<file path="src/rtl/fetch_stage.sv">
// Instruction fetch: one outstanding 64-bit read at a time, valid/ready hand-off to decode, PC redirect.
// Optional statistics counters are enabled by defining FETCH_STATS_EN.
module fetch_stage #(
    parameter int unsigned              CORE_ID  = 0,
    parameter int unsigned              ADDR_W   = 21,
    parameter logic [ADDR_W-1:0]        RESET_PC = '0,
    parameter int unsigned              INSN_W   = 64
) (
    input  logic                clk,
    input  logic                rst,
    output logic                mem_req_valid,
    output logic [ADDR_W-1:0]   mem_req_addr,
    output logic [7:0]          mem_req_core_id,
    input  logic                mem_req_ready,
    input  logic                mem_rsp_valid,
    input  logic [INSN_W-1:0]   mem_rsp_data,
    output logic                dec_valid,
    output logic [INSN_W-1:0]   dec_insn,
    output logic [ADDR_W-1:0]   dec_pc,
    input  logic                dec_ready,
    input  logic                redirect_valid,
    input  logic [ADDR_W-1:0]   redirect_pc,
    output logic [31:0]         stat_wait_cycles,
    output logic [31:0]         stat_fetched
);

    localparam int unsigned STRIDE = INSN_W / 8;

    typedef enum logic [1:0] {
        REQ   = 2'd0,
        WAIT  = 2'd1,
        HOLD  = 2'd2,
        DRAIN = 2'd3
    } state_t;

    state_t              state;
    logic [ADDR_W-1:0]   pc;
    logic [ADDR_W-1:0]   redirect_aligned;

    assign redirect_aligned = redirect_pc & ~ADDR_W'(STRIDE - 1);

    assign mem_req_valid   = (state == REQ) && !rst;
    assign mem_req_addr    = pc;
    assign mem_req_core_id = 8'(CORE_ID);

    // Fetch FSM; redirect has priority over every other transition
    always_ff @(posedge clk) begin
        if (rst) begin
            state     <= REQ;
            pc        <= RESET_PC;
            dec_valid <= 1'b0;
            dec_insn  <= '0;
            dec_pc    <= '0;
        end else if (redirect_valid) begin
            pc        <= redirect_aligned;
            dec_valid <= 1'b0;
            case (state)
                REQ:   state <= mem_req_ready ? DRAIN : REQ;
                HOLD:  state <= REQ;
                // A response landing with the redirect is the stale one; nothing left to drain
                WAIT:  state <= mem_rsp_valid ? REQ : DRAIN;
                DRAIN: state <= mem_rsp_valid ? REQ : DRAIN;
                default: state <= REQ;
            endcase
        end else begin
            case (state)
                REQ: begin
                    if (mem_req_ready) begin
                        state <= WAIT;
                    end
                end
                WAIT: begin
                    if (mem_rsp_valid) begin
                        dec_insn  <= mem_rsp_data;
                        dec_pc    <= pc;
                        dec_valid <= 1'b1;
                        pc        <= pc + ADDR_W'(STRIDE);
                        state     <= HOLD;
                    end
                end
                HOLD: begin
                    if (dec_valid && dec_ready) begin
                        dec_valid <= 1'b0;
                        state     <= REQ;
                    end
                end
                DRAIN: begin
                    if (mem_rsp_valid) begin
                        state <= REQ;
                    end
                end
                default: state <= REQ;
            endcase
        end
    end

`ifdef FETCH_STATS_EN
    // Memory-wait cycles and accepted instructions, both free-running with wrap
    always_ff @(posedge clk) begin
        if (rst) begin
            stat_wait_cycles <= '0;
            stat_fetched     <= '0;
        end else begin
            if (state == WAIT || state == DRAIN) begin
                stat_wait_cycles <= stat_wait_cycles + 32'd1;
            end
            if (state == HOLD && dec_valid && dec_ready && !redirect_valid) begin
                stat_fetched <= stat_fetched + 32'd1;
            end
        end
    end
`else
    assign stat_wait_cycles = '0;
    assign stat_fetched     = '0;
`endif

endmodule

</file>
<file path="config.mk">
export PLATFORM = ihp-sg13g2
export DESIGN_NAME = fetch_stage
export DESIGN_NICKNAME = d
export VERILOG_FILES = /design/src/rtl/fetch_stage.sv
export SDC_FILE = /design/constraint.sdc
export NUM_CORES = 1
export LEC_CHECK = 0
export ABC_AREA = 0
export BUFFER_PORTS_ARGS = -buffer_cell sg13g2_buf_2
export CAP_MARGIN = 15
export CORE_MARGIN = 20
export CORE_UTILIZATION = 40
export CTS_BUF_LIST = sg13g2_buf_4
export CTS_CLUSTER_DIAMETER = 40
export DETAILED_ROUTE_END_ITERATION = 8
export PLACE_DENSITY = 0.71
export RECOVER_POWER = 25
export SKIP_LAST_GASP = 1
export SYNTH_ARGS = -nofsm -noshare
export SYNTH_HDL_FRONTEND = slang
export SYNTH_SLANG_ARGS = --single-unit
</file>
<file path="constraint.sdc">
create_clock -name clk -period 3.3 [get_ports clk]
set_input_delay 0.495 -clock clk [delete_from_list [all_inputs] [get_ports clk]]
set_output_delay 0.495 -clock clk [all_outputs]
set_load 0.01 [all_outputs]
</file>
==> flow_summary.yaml, run 1 <==
setup_path:
  path_max_fanout: 8
  max_stage_delay_ps: 320
  arrival_ps: 1820
  worst_setup_path_start_kind: "input port"
  crit_chain: "buf_2 > or2_1 > nor2_1 > buf_1 > buf_1 > buf_1 > nand2_1 > a21oi_1"
  criticalPathCategory: "in2reg"
  cp.required_ps: 3470
  crit_buf_inv: 4
  cpMaxStageDelayCell: "nor2_1"
  crit_path_end_kind: "flip-flop"
  path_delay_family: "buffers and inverters"
  cpMostUsedCell: "buf_1"
power:
  ir_drop_uv: 5360
  power.leakage_nw: 746
  swShare_pct: 17.5
  pwr-share-comb_pct: 8.0
  p_total_mw: 2.42
  power.switching_uw: 422
  seq_power_share_pct: 72.3
  clkPwrFrac_pct: 19.7
  intPower_mw: 1.99
  power_density_nw_per_um2: 200
yosys:
  yosysTopAreaCellShare_pct: 51.7
  synthXorXnorAreaFrac_pct: 0.893
  ys_ff_latch: 103
  synth_area_leaders: "dfrbpq_1 (52%), nand2_1 (13%), a21oi_1 (8.6%)"
  yosysTopAreaCell: "dfrbpq_1"
  synth-compound-area-share_pct: 11.9
  synth.distinct_cells: 34
  muxShareOfSynthArea_pct: 0
  ys_seq_area_share_pct: 51.7
  synthCells: 625
  syn-cell-area_sq_um: 9760
  synthSimpleGateAreaFrac_pct: 21.8
  synth_comb_area_leader: "simple AND/OR/NAND/NOR gates"
  synth_area_per_cell_sq_um: 15.6
  ys.flop_type: "dfrbpq_1"
  yosysWarnings: 1
cells_and_area:
  nNetsFinal: 1030
  final_area_sq_um: 12100
  area_delta_synth_final_pct: 24.0
  antenna_cells: 0
  drive_gt1_share_pct: 18.6
cts:
  cts_made_buffers: 17
  cts.clk_slew.worst_paths_ps: 50
  cts_resized: 0
  postCtsSetupBuffers: 0
  cts_tree: "done"
  holdBufCountCts: 0
  cts_buffer_depth: 2
  clock-root-buffer: "buf_4"
  clock_latency_ps: 310
  htree_levels: 4
  clock_sinks: 103
run_status:
  status: "complete, but fails checks"
  violations: "max-fanout violations"
sta:
  setup-tns-final_ps: 0
  drv_slew: 0
  post-route-min-period_ps: 1650
  finalWorstSetupSlack_ps: 1650
  setup_violations: 0
  fmax_mhz: 607
  whs_ps: 299
  finalCritPeriodShare_pct: 50.0
  drv_fanout: 1
  hold_viol: 0
  worst_pin_slew_ps: 460
  skew_ps: 7.16
  max-slew-margin-rel_pct: 81.7
  grt_setup_unrepaired: "false"
die:
  dieHeight_um: 196
  core_sq_um: 23600
  die_w_um: 196
  tapCellCount: 0
  pin_count: 271
  design.die.area_sq_um: 38500
  start_util_pct: 41.4
  num_rows: 40
global_routing:
  grt-ovfl-total: 0
  grt_util_all_layers_pct: 8.02
  grt_use_metal2_pct: 20.2
  grt_max_degree: 17
  first_global_vias: 4771
  grt_util_metal4_pct: 0
  grt_pass1_wl_mm: 34.6
  gr-max-usage-layer: "Metal2"
  antenna_found_initial: 0
  grt_use_metal3_pct: 12.7
routing:
  drtIter0Drc: 223
  totalWireLength_mm: 23.1
  via_count: 4482
  drc: 0
  drtAntennaViolNets: 0
  wire_per_inst_um: 24.4
  firstDrtPassIters: 4
  vias_per_cell: 4.74
place:
  placed_cell_area_sq_um: 11900
  port_buffers: 189
  gp_congestion: 0.586
  dp_slack_ps: 1320
  place_hpwl_mm: 19.3
run:
  max_cap_violations: 0
worst_hold_path:
  hold_class: "reg2reg"
## power groups by stage
stage / sequential, mW / clock, mW / combinational [mW]
6_report: 1.75 / 0.476 / 0.193
5_1_grt: 1.75 / 0.545 / 0.218
4_1_cts: 1.75 / 0.502 / 0.190
3_5_place_dp: 1.77 / 0 / 0.189
3_3_place_gp: 1.77 / 0 / 0.187
2_1_floorplan: 1.77 / 0 / 0.134
## synth_stat cells, drive strengths merged (5+ instances only)
cell,number
dfrbpq,103
or2,6
o21ai,12
nor2b,5
nand3,10
and4,7
inv,14
nor4,9
buf,123
nand2,175
xnor2,6
a21oi,98
nor2,20
and2,6
nor3,7
## worst reg2reg max path: stages, from the launching register on
cell	delay, ps
dfrbpq_1	250
or2_1	170
nor2_1	320
buf_1	220
buf_1	190
buf_1	200
nand2_1	90
a21oi_1	80
## final cells by class
class / count / area [sq um]
Fill cell: 1452 / 11500
Sequential cell: 103 / 5050
Multi-Input combinational cell: 383 / 3370
Timing Repair Buffer: 239 / 1990
Tie cell: 181 / 1310
Clock buffer: 17 / 247
Inverter: 14 / 76.2
Clock inverter: 9 / 49.0
## state kept, by name, summed over array words and instances (netlist names)
register	count
state	2
dec_valid	1
dec_pc	18
mem_req_addr	18
dec_insn	64
## layer usage
layer | routed length, um | part of all wire (%) | vias up
Metal5 | 0 | 0 | -
Metal4 | 156 | 0.68 | 0
Metal3 | 10200 | 44 | 20
Metal2 | 12700 | 55 | 1960
Metal1 | - | - | 2502
## cells in the final DEF, fill, tap and decap left out, types with 6 or more instances in the layout
master    count
nor3_1        7
inv_1        23
buf_1        97
a21oi_1      93
nand2_1     175
nor2_1       19
xnor2_1       6
o21ai_1      12
tiehi       103
nand3_1      10
buf_4        17
or2_1         6
tielo        78
dfrbpq_1    103
buf_2       142
## worst paths after layout
path,from,cells past startpoint,end,slack (ps)
worst min-delay path,dec_pc[5],2,dec_pc[5],300
worst max-delay path,redirect_valid,8,dec_insn[25],1650
worst min register to register,dec_pc[5],2,dec_pc[5],300
worst max register to register,state[1],7,dec_insn[25],1650
## kinds of logic (layout without fill, tap and decap cells)
kind of cell	after synthesis	count (layout)
compound gates	121	121
xor+xnor	6	6
buf+inv	137	279
flops	103	103
other cells	2	181
simple gates	256	256
## metrics by stage
step	util (%)	cells
floorplan	-	804
global placement	50.4	920
detailed placement	50.4	920
CTS	51.7	946
global route	51.3	946
finish	51.3	946
Note: power is estimated with default switching activity, not from simulation.
==> run 2, diff against run 1 <==
--- a/config.mk
+++ b/config.mk
@@ -5,7 +5,7 @@
 export SDC_FILE = /design/constraint.sdc
 export NUM_CORES = 1
 export LEC_CHECK = 0
-export ABC_AREA = 0
+export ABC_AREA = 1
 export BUFFER_PORTS_ARGS = -buffer_cell sg13g2_buf_2
 export CAP_MARGIN = 15
 export CORE_MARGIN = 20
@@ -13,7 +13,7 @@
 export CTS_BUF_LIST = sg13g2_buf_4
 export CTS_CLUSTER_DIAMETER = 40
 export DETAILED_ROUTE_END_ITERATION = 8
-export PLACE_DENSITY = 0.71
+export PLACE_DENSITY = 0.76
 export RECOVER_POWER = 25
 export SKIP_LAST_GASP = 1
 export SYNTH_ARGS = -nofsm -noshare
==> constraint.sdc (replaced) <==
create_clock -name clk -period 1.5 [get_ports clk]
set_input_delay 0.225 -clock clk [delete_from_list [all_inputs] [get_ports clk]]
set_output_delay 0.225 -clock clk [all_outputs]
set_load 0.01 [all_outputs]
==> flow_summary.yaml, run 2 <==
place:
  place_hpwl_mm: 18.4
  port_buffers: 189
  gp_congestion: 0.565
  placed_cell_area_sq_um: 11600
  dp_slack_ps: 66.0
cells_and_area:
  register_area_sq_um: 5050
  final_cell_mix: "buf_2 (150), buf_1 (112), tiehi (103), a21oi_1 (102)"
  drive_gt1_share_pct: 19.8
  final_area_sq_um: 11900
  antenna_cells: 0
  largest_register_ffs: 64
  multiInputGateArea_sq_um: 2510
  area_delta_synth_final_pct: 34.1
  layout_commonest_cell: "buf_2"
  largest-register: "dec_insn"
  nNetsFinal: 1024
  fillers: 1257
die:
  dieHeight_um: 189
  pin_count: 271
  num_rows: 38
  tapCellCount: 0
  core_sq_um: 21400
  design.die.area_sq_um: 35700
  start_util_pct: 41.6
  die_w_um: 189
power:
  p_total_mw: 5.44
  power_density_nw_per_um2: 456
  ir_drop_uv: 6330
  power.leakage_nw: 631
sta:
  setup-tns-final_ps: -22.9
  drv_fanout: 1
  worst_pin_slew_ps: 357
  max-slew-margin-rel_pct: 85.8
  skew_ps: 10.7
  post-route-min-period_ps: 1520
  setup_violations: 2
  fmax_mhz: 659
  finalWorstSetupSlack_ps: -17.2
  hold_viol: 0
  drv_slew: 0
  whs_ps: 98.8
  finalCritPeriodShare_pct: 101
  grt_setup_unrepaired: "true"
setup_path:
  worst_setup_path_start_kind: "flip-flop"
  reg2reg_slack_ps: -20
  arrival_ps: 1680
  cpMostUsedCell: "nor3_2"
  cp-endpoint: "mem_req_addr[19]"
  path_max_fanout: 3
  crit_chain: "inv_8 > nor3_2 > nand4_1 > nor3_2 > nand4_1 > nor3_2 > nand3_1 > nand2_1 > nand3_1 > a21oi_1"
  criticalPathCategory: "reg2reg"
  r2r_start: "mem_req_addr[5]"
  cp.required_ps: 1670
  reg2reg_to: "mem_req_addr[19]"
  cpMaxStageDelayCell: "dfrbpq_2"
  crit_path_end_kind: "flip-flop"
  max_stage_delay_ps: 220
  startpoint: "mem_req_addr[5]"
  reg2regPathDepth: 10
routing:
  wl_metal2_mm: 12.3
  via_count: 4384
  wl_metal4_um: 222
  metal3_length_mm: 9.53
  drc: 0
  firstDrtPassIters: 4
  wire_per_inst_um: 23.5
  drtAntennaViolNets: 0
  drtIter0Drc: 174
  vias_per_cell: 4.66
  totalWireLength_mm: 22.1
cts:
  cts_made_buffers: 17
  clock_sinks: 103
  cts.clk_slew.worst_paths_ps: 60
  cts_buffer_depth: 2
  htree_levels: 4
  cts_tree: "done"
  clock-root-buffer: "buf_4"
  clock_latency_ps: 290
yosys:
  yosysMostFrequentCell: "buf_1"
  yosysTopAreaCell: "dfrbpq_1"
  synth.distinct_cells: 25
  yosysTopAreaCellShare_pct: 56.8
  yosysWarnings: 1
  synth_area_leaders: "dfrbpq_1 (57%), a21oi_1 (10%), buf_1 (9.1%)"
  synth_area_per_cell_sq_um: 15.3
  ys_seq_area_share_pct: 56.8
  yosys-top-cells-count: "buf_1 (111), dfrbpq_1 (103), a21oi_1 (102)"
  synthCells: 582
  ys.flop_type: "dfrbpq_1"
  syn-cell-area_sq_um: 8890
  ys_ff_latch: 103
run_status:
  violations: "max-fanout violations, negative setup slack"
  status: "complete, but fails checks"
worst_hold_path:
  hold_class: "in2reg"
global_routing:
  grt_pass1_wl_mm: 32.8
  grt_util_all_layers_pct: 8.20
  first_global_vias: 4578
  grt-ovfl-total: 0
  grt_max_degree: 17
  antenna_found_initial: 0
run:
  max_cap_violations: 0
==> run 2: cell count changes after synthesis, moves of 9 or more <==
cell | previous run | this run
a21oi_1 | 93 | 102
o21ai_1 | 12 | 82
buf_1 | 91 | 111
nand2_1 | 175 | 17
buf_2 | 11 | 0
a22oi_1 | 4 | 16
buf_8 | 13 | 0
inv_1 | 14 | 93
nor2_1 | 19 | 10
nand3_1 | 10 | 19
==> run 2: power by group <==
part | total, mW | switching (mW) | internal, mW
clock | 1.06 | 0.628 | 0.434
combinational | 0.492 | 0.304 | 0.187
sequential | 3.88 | 0.0427 | 3.84
==> run 2: cell type report <==
class / count / share of cell area, %
clock inverters: 9 / 0.411
clock buffers: 17 / 2.07
flip-flops and latches: 103 / 42.4
repair buffers: 264 / 18.6
tie cells: 181 / 11.0
multi-input cells: 271 / 21.0
inverters: 95 / 4.52
==> run 2: worst min path at each step <==
stage,start,end,cells after the start
CTS,rst,state[1],2
finish,rst,mem_req_addr[5],2
floorplan,dec_pc[20],dec_pc[20],2
global route,rst,state[1],2
global placement,dec_insn[43],dec_insn[43],2
detailed placement,dec_insn[22],dec_insn[22],2
==> run 2: cell families (layout without fill, tap and decap cells) <==
group / Yosys count / count (layout) / share of synthesized area, %
xor+xnor: 1 / 1 / 0.163
simple gates: 68 / 68 / 6.78
other cells: 2 / 181 / 0.163
flops: 103 / 103 / 56.8
compound gates: 202 / 202 / 21.1
buf+inv: 206 / 385 / 15.0
==> run 2: timing repair <==
item,in CTS,in global routing
setup endpoints to repair,0,5
hold buffers,0,0
setup buffers,0,7
gates resized for setup,0,12
==> run 2: through the flow <==
step                util, %  std cells
floorplan                 -        761
global placement       54.4        907
detailed placement     54.4        907
CTS                    55.8        933
global route           55.8        940
finish                 55.8        940
==> run 2: routing by layer <==
layer / share of wire [%] / global-route usage [%] / up-vias
Metal5: 0 / 0 / -
Metal3: 43 / 12.8 / 47
Metal1: - / - / 2433
Metal2: 56 / 20.9 / 1904
Metal4: 1.0 / 0 / 0
==> run 2: critical path: cells and delay by family (launching register included) <==
kind,cells,cell delay (ps)
DFF,1,220
and+or+nand+nor,8,1050
AOI/OAI and AO/OA,1,80
buffers and inverters,1,30
==> run 3, diff against run 2 <==
--- a/config.mk
+++ b/config.mk
@@ -5,7 +5,6 @@
 export SDC_FILE = /design/constraint.sdc
 export NUM_CORES = 1
 export LEC_CHECK = 0
-export ABC_AREA = 1
 export BUFFER_PORTS_ARGS = -buffer_cell sg13g2_buf_2
 export CAP_MARGIN = 15
 export CORE_MARGIN = 20
@@ -13,8 +12,9 @@
 export CTS_BUF_LIST = sg13g2_buf_4
 export CTS_CLUSTER_DIAMETER = 40
 export DETAILED_ROUTE_END_ITERATION = 8
-export PLACE_DENSITY = 0.76
+export PLACE_DENSITY = 0.74
 export RECOVER_POWER = 25
+export SETUP_SLACK_MARGIN = 0.4
 export SKIP_LAST_GASP = 1
 export SYNTH_ARGS = -nofsm -noshare
 export SYNTH_HDL_FRONTEND = slang
==> flow_summary.yaml, run 3 (synthesis results as in run 1) <==
run_status:
  status: "complete, but fails checks"
  violations: "max-fanout violations"
setup_path:
  crit_path_end_kind: "flip-flop"
  path_max_fanout: 6
  reg2reg_slack_ps: 390
  reg2regPathDepth: 5
  arrival_ps: 1280
  cp.required_ps: 1670
  r2r_start: "state[0]"
  startpoint: "state[0]"
  criticalPathCategory: "reg2reg"
  worst_setup_path_start_kind: "flip-flop"
place:
  port_buffers: 189
  placed_cell_area_sq_um: 12100
  gp_congestion: 0.592
  place_hpwl_mm: 19.5
routing:
  drtAntennaViolNets: 0
  drc: 0
  vias_per_cell: 4.73
  totalWireLength_mm: 23.3
  wl_metal2_mm: 12.4
  wire_per_inst_um: 23.8
  metal3_length_mm: 10.5
  via_count: 4649
  firstDrtPassIters: 5
  drtIter0Drc: 256
  wl_metal4_um: 426
global_routing:
  grt-ovfl-total: 0
  grt_pass1_wl_mm: 34.6
  grt_max_degree: 17
  grt_util_all_layers_pct: 7.96
  first_global_vias: 4898
  antenna_found_initial: 0
cells_and_area:
  nNetsFinal: 1066
  area_delta_synth_final_pct: 29.9
  drive_gt1_share_pct: 22.9
  final_area_sq_um: 12700
  largest_register_ffs: 64
  antenna_cells: 0
  final_cell_mix: "nand2_1 (175), buf_2 (157), tiehi (103), buf_1 (99)"
  largest-register: "dec_insn"
  layout_commonest_cell: "nand2_1"
die:
  tapCellCount: 0
  core_sq_um: 23600
  die_w_um: 196
  pin_count: 271
  dieHeight_um: 196
  design.die.area_sq_um: 38500
  start_util_pct: 41.4
  num_rows: 40
cts:
  clock-root-buffer: "buf_4"
  clock_sinks: 103
  clock_latency_ps: 310
  cts_made_buffers: 17
  cts.clk_slew.worst_paths_ps: 60
  htree_levels: 4
  cts_buffer_depth: 2
  cts_tree: "done"
sta:
  grt_setup_unrepaired: "true"
  worst_pin_slew_ps: 244
  finalCritPeriodShare_pct: 74.3
  max-slew-margin-rel_pct: 90.3
  drv_fanout: 1
  hold_viol: 0
  post-route-min-period_ps: 1110
  drv_slew: 0
  setup_violations: 0
  fmax_mhz: 898
  setup-tns-final_ps: 0
  skew_ps: 13.7
worst_hold_path:
  hold_depth: 3
  hold_class: "in2reg"
  min_from: "mem_rsp_data[37]"
power:
  power_density_nw_per_um2: 423
  power.leakage_nw: 731
  ir_drop_uv: 7040
  p_total_mw: 5.37
run:
  max_cap_violations: 0
[run 3: changes by cell type in the layout (fill, tap and decap cells not counted), sizes merged, moves of 10 or more]
cell and change:
buf +11, a22oi -12, inv -81, o21ai -70, nand2 +157, nor2 +10
[run 3: worst paths after layout]
path | to
worst min register to register | dec_pc[15]
worst min-delay path | dec_insn[37]
worst max-delay path | mem_req_addr[16]
worst max register to register | mem_req_addr[16]
[run 3: repair_timing]
item	CTS	global route
pin swaps	2	2
resized for setup	23	20
setup buffers	5	20
setup endpoints to repair	83	75
hold buffers	0	0
[run 3: stage by stage]
stage | util (%) | hold slack [ps] | instances | setup WS, ps
2_1_floorplan | - | 299 | 804 | 460
3_3_place_gp | 51.2 | 283 | 931 | 235
3_5_place_dp | 51.2 | 289 | 931 | 225
4_1_cts | 52.9 | 65.7 | 962 | 379
5_1_grt | 53.7 | 33.5 | 982 | 309
6_report | 53.7 | 87.3 | 982 | 386
[run 3: final cells by class]
cell class,count,area (sq um)
Fill cell,1390,10900
Sequential cell,103,5060
Multi-Input combinational cell,383,3400
Inverter,14,76.2
Clock buffer,17,247
Timing Repair Buffer,275,2530
Tie cell,181,1310
Clock inverter,9,49.0
[run 3: report_power, final]
group / total, mW / switching, mW / internal [mW]
logic: 0.474 / 0.275 / 0.199
registers: 3.85 / 0.0498 / 3.80
clock network: 1.04 / 0.610 / 0.433
total: 5.37 / 0.935 / 4.43
[run 3: routing by layer]
layer   track usage [%]  part of all wire [%]
Metal2             19.2                    53
Metal3             13.3                    45
Metal4                0                   1.8
Metal5                0                     0
[run 3: critical path, cell delays in order (launching register included)]
cell and delay, ps:
dfrbpq_1 240, and2_1 180, and3_2 210, buf_2 120, a21oi_1 80, nor4_2 140
